$ cat src/rtl/seg7_pkg.sv
// Shared 7-segment constants and helpers for the scanned counter display.
package seg7_pkg;

    localparam logic [7:0] SEG_BLANK  = 8'hFF;
    localparam logic [7:0] SEG_DP_OFF = 8'h80;

    // Active-low segment patterns {dp,g,f,e,d,c,b,a} for nibble values 0..F
    localparam logic [7:0] SEG7_TABLE [0:15] = '{
        8'hC0, 8'hF9, 8'hA4, 8'hB0, 8'h99, 8'h92, 8'h82, 8'hF8,
        8'h80, 8'h90, 8'h88, 8'h83, 8'hC6, 8'hA1, 8'h86, 8'h8E
    };

    // Decode one nibble; the decimal point is forced off
    function automatic logic [7:0] seg7_decode(input logic [3:0] nibble);
        return SEG7_TABLE[nibble] | SEG_DP_OFF;
    endfunction

    // Limit a loaded nibble to the highest legal digit value
    function automatic logic [3:0] nibble_clamp(input logic [3:0] nibble,
                                                input logic [3:0] max_val);
        return (nibble > max_val) ? max_val : nibble;
    endfunction

endpackage

$ cat src/rtl/seg7_digit_cell.sv
// One counter digit: registered nibble with increment/decrement/load and
// combinational carry/borrow out to the next digit of the chain.
module seg7_digit_cell
    import seg7_pkg::*;
#(
    parameter int DIGIT_MAX = 9
) (
    input  logic       clk,
    input  logic       rst,
    input  logic       load,
    input  logic [3:0] load_val,
    input  logic       inc,
    input  logic       dec,
    output logic       carry,
    output logic       borrow,
    output logic [3:0] digit_q
);

    localparam logic [3:0] DMAX = 4'(DIGIT_MAX);

    logic [3:0] digit_d;

    assign carry  = inc && (digit_q == DMAX);
    assign borrow = dec && (digit_q == 4'd0);

    // Next digit value: load beats stepping; inc and dec are never both set
    always_comb begin
        digit_d = digit_q;
        if (load) begin
            digit_d = nibble_clamp(load_val, DMAX);
        end else if (inc) begin
            digit_d = (digit_q == DMAX) ? 4'd0 : digit_q + 4'd1;
        end else if (dec) begin
            digit_d = (digit_q == 4'd0) ? DMAX : digit_q - 4'd1;
        end else begin
            digit_d = digit_q;
        end
    end

    // Digit register with synchronous active-low reset
    always_ff @(posedge clk) begin
        if (!rst) begin
            digit_q <= 4'd0;
        end else begin
            digit_q <= digit_d;
        end
    end

endmodule

$ cat src/rtl/seg7_scan_counter.sv
// Multi-digit up/down counter with prescaled stepping, wrap/saturate terminal
// handling and a multiplexed common-anode 7-segment scan driver.
module seg7_scan_counter
    import seg7_pkg::*;
#(
    parameter int DIGITS    = 4,
    parameter int DIGIT_MAX = 9,
    parameter int TICK_DIV  = 16777216,
    parameter int SCAN_DIV  = 50000,
    parameter int WRAP_MODE = 1
) (
    input  logic                  clk,
    input  logic                  rst,
    input  logic                  run,
    input  logic                  dir,
    input  logic                  load,
    input  logic [4*DIGITS-1:0]   load_val,
    output logic [7:0]            seg,
    output logic [DIGITS-1:0]     an,
    output logic [4*DIGITS-1:0]   value,
    output logic                  wrap
);

    localparam int PW = $clog2(TICK_DIV);
    localparam int SW = ($clog2(SCAN_DIV) < 1) ? 1 : $clog2(SCAN_DIV);
    localparam int IW = ($clog2(DIGITS) < 1) ? 1 : $clog2(DIGITS);

    localparam logic [3:0]        DMAX       = 4'(DIGIT_MAX);
    localparam logic [PW-1:0]     PRESC_LAST = PW'(TICK_DIV - 1);
    localparam logic [SW-1:0]     SCAN_LAST  = SW'(SCAN_DIV - 1);
    localparam logic [IW-1:0]     IDX_LAST   = IW'(DIGITS - 1);
    localparam logic [DIGITS-1:0] AN_RESET   = ~DIGITS'(1);

    if (DIGITS < 1 || DIGITS > 8) begin : g_bad_digits
        $fatal(1, "seg7_scan_counter: DIGITS must be 1..8");
    end
    if (DIGIT_MAX < 1 || DIGIT_MAX > 15) begin : g_bad_digit_max
        $fatal(1, "seg7_scan_counter: DIGIT_MAX must be 1..15");
    end
    if (TICK_DIV < 2) begin : g_bad_tick_div
        $fatal(1, "seg7_scan_counter: TICK_DIV must be >= 2");
    end
    if (SCAN_DIV < 1) begin : g_bad_scan_div
        $fatal(1, "seg7_scan_counter: SCAN_DIV must be >= 1");
    end
    if (WRAP_MODE != 0 && WRAP_MODE != 1) begin : g_bad_wrap_mode
        $fatal(1, "seg7_scan_counter: WRAP_MODE must be 0 or 1");
    end

    logic [PW-1:0]     presc_q, presc_d;
    logic              tick_s;
    logic              step_en_s;
    logic [DIGITS:0]   inc_s;
    logic [DIGITS:0]   dec_s;
    logic [3:0]        digit_s [0:DIGITS-1];
    logic              all_max_s, all_zero_s, pre_up_s, pre_dn_s;
    logic              at_term_s, pre_term_s;
    logic              wrap_q, wrap_d;
    logic [SW-1:0]     scan_q, scan_d;
    logic [IW-1:0]     idx_q, idx_d;
    logic [DIGITS-1:0] an_q, an_d;
    logic [7:0]        seg_q, seg_d;

    assign tick_s = run && (presc_q == PRESC_LAST);

    // Prescaler: free-runs only while run is high, load restarts the phase
    always_comb begin
        presc_d = presc_q;
        if (load) begin
            presc_d = {PW{1'b0}};
        end else if (tick_s) begin
            presc_d = {PW{1'b0}};
        end else if (run) begin
            presc_d = presc_q + PW'(1);
        end else begin
            presc_d = presc_q;
        end
    end

    // Terminal detection: at the terminal now, or one step short of it
    always_comb begin
        all_max_s  = 1'b1;
        all_zero_s = 1'b1;
        pre_up_s   = 1'b1;
        pre_dn_s   = 1'b1;
        for (int i = 0; i < DIGITS; i++) begin
            all_max_s  = all_max_s  & (digit_s[i] == DMAX);
            all_zero_s = all_zero_s & (digit_s[i] == 4'd0);
            pre_up_s   = pre_up_s   & (digit_s[i] == ((i == 0) ? DMAX - 4'd1 : DMAX));
            pre_dn_s   = pre_dn_s   & (digit_s[i] == ((i == 0) ? 4'd1 : 4'd0));
        end
        at_term_s  = dir ? all_max_s : all_zero_s;
        pre_term_s = dir ? pre_up_s  : pre_dn_s;
    end

    // A saturating counter refuses to step past its terminal in the current direction
    assign step_en_s = tick_s && !load && ((WRAP_MODE != 0) || !at_term_s);
    assign inc_s[0]  = step_en_s && dir;
    assign dec_s[0]  = step_en_s && !dir;

    for (genvar g = 0; g < DIGITS; g++) begin : g_digit
        seg7_digit_cell #(
            .DIGIT_MAX (DIGIT_MAX)
        ) u_cell (
            .clk      (clk),
            .rst      (rst),
            .load     (load),
            .load_val (load_val[4*g +: 4]),
            .inc      (inc_s[g]),
            .dec      (dec_s[g]),
            .carry    (inc_s[g+1]),
            .borrow   (dec_s[g+1]),
            .digit_q  (digit_s[g])
        );
        assign value[4*g +: 4] = digit_s[g];
    end

    // Wrap pulse: carry/borrow out of the top digit, or the step that lands on saturation
    always_comb begin
        wrap_d = 1'b0;
        if (load) begin
            wrap_d = 1'b0;
        end else if (WRAP_MODE != 0) begin
            wrap_d = inc_s[DIGITS] | dec_s[DIGITS];
        end else begin
            wrap_d = step_en_s && pre_term_s;
        end
    end

    // Prescaler and wrap pulse registers
    always_ff @(posedge clk) begin
        if (!rst) begin
            presc_q <= {PW{1'b0}};
            wrap_q  <= 1'b0;
        end else begin
            presc_q <= presc_d;
            wrap_q  <= wrap_d;
        end
    end

    // Scan FSM state register: slot timer and current digit index
    always_ff @(posedge clk) begin
        if (!rst) begin
            scan_q <= {SW{1'b0}};
            idx_q  <= {IW{1'b0}};
        end else begin
            scan_q <= scan_d;
            idx_q  <= idx_d;
        end
    end

    // Scan FSM next state: advance the index at the end of each slot
    always_comb begin
        scan_d = scan_q;
        idx_d  = idx_q;
        if (scan_q == SCAN_LAST) begin
            scan_d = {SW{1'b0}};
            idx_d  = (idx_q == IDX_LAST) ? {IW{1'b0}} : idx_q + IW'(1);
        end else begin
            scan_d = scan_q + SW'(1);
            idx_d  = idx_q;
        end
    end

    // Scan FSM outputs: enable the indexed anode and decode its digit
    always_comb begin
        an_d  = {DIGITS{1'b1}};
        seg_d = SEG_BLANK;
        for (int i = 0; i < DIGITS; i++) begin
            if (idx_q == IW'(i)) begin
                an_d[i] = 1'b0;
                seg_d   = seg7_decode(digit_s[i]);
            end else begin
                an_d[i] = 1'b1;
            end
        end
    end

    // Display pin registers so anode and segments switch on the same edge
    always_ff @(posedge clk) begin
        if (!rst) begin
            an_q  <= AN_RESET;
            seg_q <= seg7_decode(4'd0);
        end else begin
            an_q  <= an_d;
            seg_q <= seg_d;
        end
    end

    assign an   = an_q;
    assign seg  = seg_q;
    assign wrap = wrap_q;

endmodule

$ cat config.mk
export PLATFORM = ihp-sg13g2
export DESIGN_NAME = seg7_scan_counter
export DESIGN_NICKNAME = d
export VERILOG_FILES = /design/src/rtl/seg7_pkg.sv /design/src/rtl/seg7_digit_cell.sv /design/src/rtl/seg7_scan_counter.sv
export SDC_FILE = /design/constraint.sdc
export NUM_CORES = 1
export LEC_CHECK = 0
export BUFFER_PORTS_ARGS = -buffer_cell sg13g2_buf_4
export CAP_MARGIN = 20
export CORE_MARGIN = 24
export CORE_UTILIZATION = 30
export DETAILED_ROUTE_END_ITERATION = 8
export MAX_ROUTING_LAYER = Metal4
export REMOVE_ABC_BUFFERS = 1
export SYNTH_ARGS = -nofsm -noshare
export SYNTH_HDL_FRONTEND = slang
export SYNTH_SLANG_ARGS = --single-unit
export TNS_END_PERCENT = 5
$ cat constraint.sdc
create_clock -name clk -period 4.45 [get_ports clk]
set_input_delay 0.89 -clock clk [delete_from_list [all_inputs] [get_ports clk]]
set_output_delay 0.89 -clock clk [all_outputs]
set_load 0.005 [all_outputs]
======== Word-level counts from Yosys, hierarchy flattened ========
Memory sizes are Yosys's and may differ from the RTL's.
Cells that the tools add are included.
cells by class
  reductions and logical operators ........ 27
  magnitude comparators ................... 8
  equality and inequality tests ........... 9
  $add $sub $neg .......................... 11
  mux-type cells .......................... 41
  bitwise operators ....................... 6
operators by type and width
  cell                     count
  $mux W4                  24
  $mux W7                  12
  $add A24 B1 Y24 const B  1
  $eq A24 B24 Y1 const B   1
  $ge A5 B5 Y1 const B     4
  $not A4 Y5               4
  $add A16 B1 Y16 const B  1
  $add A4 B1 Y4 const B    4
  $eq A16 B16 Y1 const B   1
  $eq A4 B4 Y1 const B     4
  $gt A4 B4 Y1 const B     4
  $logic_not A4 Y1         4
  $sub A4 B1 Y4 const B    4
  $logic_and A1 B1 Y1      12
  $reduce_bool A3 Y1       4
  $eq A2 B2 Y1 const B     2
  $mux W1                  4
  $reduce_or A2 Y1         2
  $reduce_or A4 Y1         1
  $reduce_or A3 Y1         1
  $add A2 B1 Y2 const B    1
  $eq A2 B1 Y1 const B     1
  $logic_not A1 Y1         2
  $logic_not A2 Y1         1
  other kinds (3)          3
storage, ports and cells
  memories ................................ 4
  flip-flop bits (word level) ............. 71
  output and inout bits ................... 29
  memory bits (read-only) ................. 512
memory list
  memory           words  bits a word  read ports  clocked after Yosys merged registers in  write ports  RTL line        text
  (no name shown)  16     8            1           0                                        0            seg7_pkg.sv:15  return SEG7_TABLE[nibble] | SEG_DP_OFF;
  (no name shown)  16     8            1           0                                        0            seg7_pkg.sv:15
  (no name shown)  16     8            1           0                                        0            seg7_pkg.sv:15
  (no name shown)  16     8            1           0                                        0            seg7_pkg.sv:15

======== Depth between registers and ports, before layout ========
  depth in word-level cells ............... 10
  gate-level depth with buffers ........... 10
  gate-level depth less buffers ........... 6

======== By module ========
Synthesis repeated with hierarchy kept, for this count alone.
unflattened totals
  cell total of the unflattened synthesis .. 619
  area, all modules ....................... 8933.8 sq um
by module, submodules not included
  module             times used  area an instance (sq um)  cells each  sequential area each (sq um)
  seg7_scan_counter  1           5943.7                    403         2645.4
  seg7_digit_cell    4           747.5                     54          196.0

======== Worst setup path after synthesis ========
No wires, ideal clock.
  path type ............................... in2reg
  from .................................... input port run
  to ...................................... register g_digit[3].u_cell.digit_q[2]
  stages .................................. 8
  setup time .............................. 125 ps
  data arrival time ....................... 2060 ps
  setup slack ............................. 2264 ps
  path buffers ............................ 2
  path through ............................ and4_1 > buf_2 > nand4_1 > buf_2 > nor4_2 > mux2_2 > nor4_1 > o21ai_1
on the way
  word-level cells in the longest chain between the ends .. 8
RTL lines
  item                              RTL line                 text
  from (decl)                       seg7_scan_counter.sv:14  input logic run,
  $logic_and A1 B1 Y1 (*)           seg7_scan_counter.sv:64  assign tick_s = run && (presc_q == PRESC_LAST);
  $logic_and A1 B1 Y1 (*)           seg7_scan_counter.sv:97  assign step_en_s = tick_s && !load && ((WRAP_MODE != 0) || !at_term_s);
  $logic_and A1 B1 Y1               seg7_scan_counter.sv:98  assign inc_s[0] = step_en_s && dir;
  $logic_and A1 B1 Y1 (3 in a row)  seg7_digit_cell.sv:23    assign carry = inc && (digit_q == DMAX);
  $mux W4                           seg7_digit_cell.sv:31    end else if (inc) begin
  $mux W4                           seg7_digit_cell.sv:29    if (load) begin
  to (signal assigned)              seg7_digit_cell.sv:45    digit_q <= digit_d;
  to (decl)                         seg7_digit_cell.sv:16    output logic [3:0] digit_q
Mark *: on every way between the ends. The rest lies on a longest branch, timed or not.
A chain may end at the register's enable or synchronous reset.

======== Final worst setup path ========
Ends and elaborated chain as after synthesis.

==> qor.csv <==
metric,value,unit
Hold Path Class,reg2reg,
top-area cell type share of the netlist area,0.373,
Final Cycle Share,0.518,
Via-to-Cell Ratio,5.96,
Hold Fails Final Rpt,0,
setup violators final,0,
"top cells by area, synth","dfrbpq_1, nor2_1, o21ai_1",
WP data arrival,2480,ps
CTS H-tree lvls,4,
CP max FO,7,
Post-Syn Area,9190,sq um
gr ovfl total,0,
max-fanout violation count,1,
Cell Int Power,1.48,mW
tap cells,0,
Startpoint Class,input pin,
Boundary Pins,50,
Slew HR,0.808,
Detailed Routing Iterations Pass 1,4,
synth-to-layout area growth,20.6,%
"flops & latches, synth",70,
GP Congestion,0.612,
share of layout cells above drive strength 1,0.0931,
Chip Height,223,microns
peak supply drop,3.20,mV
Sw Ratio,0.184,
Leakage,1210,nW
Clock Tree Buf Depth,2,
wire length per cell,24.2,microns
Antenna Nets Post-Route,0,
non-filler instance count after layout,795,
clock sinks,70,
Compound-Gate Fraction of Synth Area,0.140,
Clock Latency Late Sink,300,ps
Clock transition at path regs,30,ps
failing checks,fanout limit,
Total Power,1.82,mW
Fill cells,1954,
Tot GR Track Use,0.0738,
critical path capture point type,flop,
HPWL after detailed placement,15300,microns
starting density of the core,0.309,
CTS Buf Count,17,
CP max-delay cell,nor4_2,
combinational share of power,0.093,
placed insts,768,
die area,49700,sq um
Worst EP required,4630,ps
number of gates resized after CTS,0,
Tmin final,2310,ps
final core utilization,0.373,
sequential fraction of the synthesis area,0.373,
simple-gate share of the synthesized area,0.312,
cell taking the most area after synthesis,dfrbpq_1,
post-synthesis xor/xnor area fraction,0.0727,
Sequential Power Share,0.483,
"Setup Fix Bufs, Post-CTS",0,
most frequently used cell type in the post-synthesis netlist,nor2_1,
Root Buffer,buf_8,
Post-CTS Hold Buffers,0,
Worst-Margin Slew,481,ps
WL final,19200,microns
vias in the first global route,4878,
initial antenna violation count,0,
outcome,"finished, violations left",
power per cell area,164,nW/um^2
Cells after Synth,653,
Yosys cell types,35,
"reg-to-reg slack, setup",2390,ps
largest family of logic cells by synthesized area,simple AND/OR/NAND/NOR gates,
mux cell area share after synthesis,0.0267,
die width,223,microns
Post-synth top cells,"nor2_1, dfrbpq_1, nand2_1, o21ai_1, buf_1",
Synth Flop Type,dfrbpq_1,
vias,4736,
synth warn,1,
switching power,0.334,mW
crit-path max cell delay,440,ps
CTS tree,built,
ANT cells,0,
DRC,0,
Fin Setup TNS,0,ps
worst clock skew,9.21,ps
final slew viol count,0,
"Worst Path Class, Setup",in2reg,
maximum clock rate,433,MHz
RSZ-0062 raised after global routing,false,
num rows,45,
PortBufs,48,
Iteration-0 DRC Markers,253,
first-pass GRT wire length,30400,microns
CP Cell Sequence,buf_4 > and4_1 > nand4_1 > nor4_2 > mux2_2 > nor4_1 > o21ai_1,
MaxCap Viol Count,0,
fin nets,808,
largest net degree at the start of global routing,17,
clock group share of total power,0.424,
Core Region,29700,sq um
syn_area_per_cell,14.1,sq um
-- flip-flops by register name (all words and copies together), names as in the netlist --
signal	cells
presc_q	24
seg	7
scan_q	16
idx_q	2
g_digit.u_cell.digit_q	16
wrap	1
an	4
-- cell families after synthesis --
kind of cell / Yosys count
buffers and inverters: 87
XOR/XNOR: 46
other: 1
flip-flops: 70
AO/OA/AOI/OAI: 123
multiplexers: 10
AND/OR/NAND/NOR: 316
-- worst paths after layout --
kind	startpoint	to	cells past startpoint
worst max register to register	g_digit[1].u_cell.digit_q[2]	g_digit[2].u_cell.digit_q[3]	8
worst max-delay path	run	g_digit[3].u_cell.digit_q[2]	7
worst min-delay path	scan_q[0]	scan_q[0]	1
worst min register to register	scan_q[0]	scan_q[0]	1
-- worst max-delay path, delay by kind of cell --
family / cells / cell delay, ps
buf+inv: 1 / 70
mux: 1 / 270
simple gates: 4 / 1160
compound gates: 1 / 90
-- power by group through the flow --
stage	clock network [mW]	logic (mW)	registers, mW
floorplan	0	0.0849	0.894
global placement	0	0.167	0.885
detailed placement	0	0.167	0.885
CTS	0.784	0.168	0.878
global route	0.814	0.189	0.879
finish	0.771	0.169	0.878
-- area by class of cell --
cell class              count  area (sq um)  area share
multi-input cells         495          5060       0.457
flip-flops and latches     70          3430       0.310
repair buffers            106          1120       0.101
clock buffers              17           749      0.0677
tie cells                  71           515      0.0465
inverters                  26           145      0.0131
clock inverters            10          54.4     0.00491
-- cell usage in the layout, fill, tap and decap left out, drive strengths merged, types with 22 or more instances in the layout --
| cell | count |
|---|---|
| a21oi | 33 |
| a221oi | 24 |
| and2 | 22 |
| buf | 123 |
| dfrbpq | 70 |
| inv | 36 |
| nand2 | 56 |
| nor2 | 91 |
| o21ai | 49 |
| tiehi | 71 |
| xor2 | 25 |
-- stage by stage --
| stage | cell area (sq um) | worst slack (ps) | hold slack, ps |
|---|---|---|---|
| floorplan | 9150 | 2200 | 281 |
| global placement | 10300 | 1920 | 309 |
| detailed placement | 10300 | 1870 | 318 |
| CTS | 11100 | 2210 | 327 |
| global route | 11100 | 2100 | 345 |
| finish | 11100 | 2140 | 324 |
-- layer usage --
metal   track usage  wire (microns)
Metal2        0.128            9630
Metal3       0.0886            8950
Metal5            -               0
Metal4     0.000805             639
(Power assumes the default switching activity.)
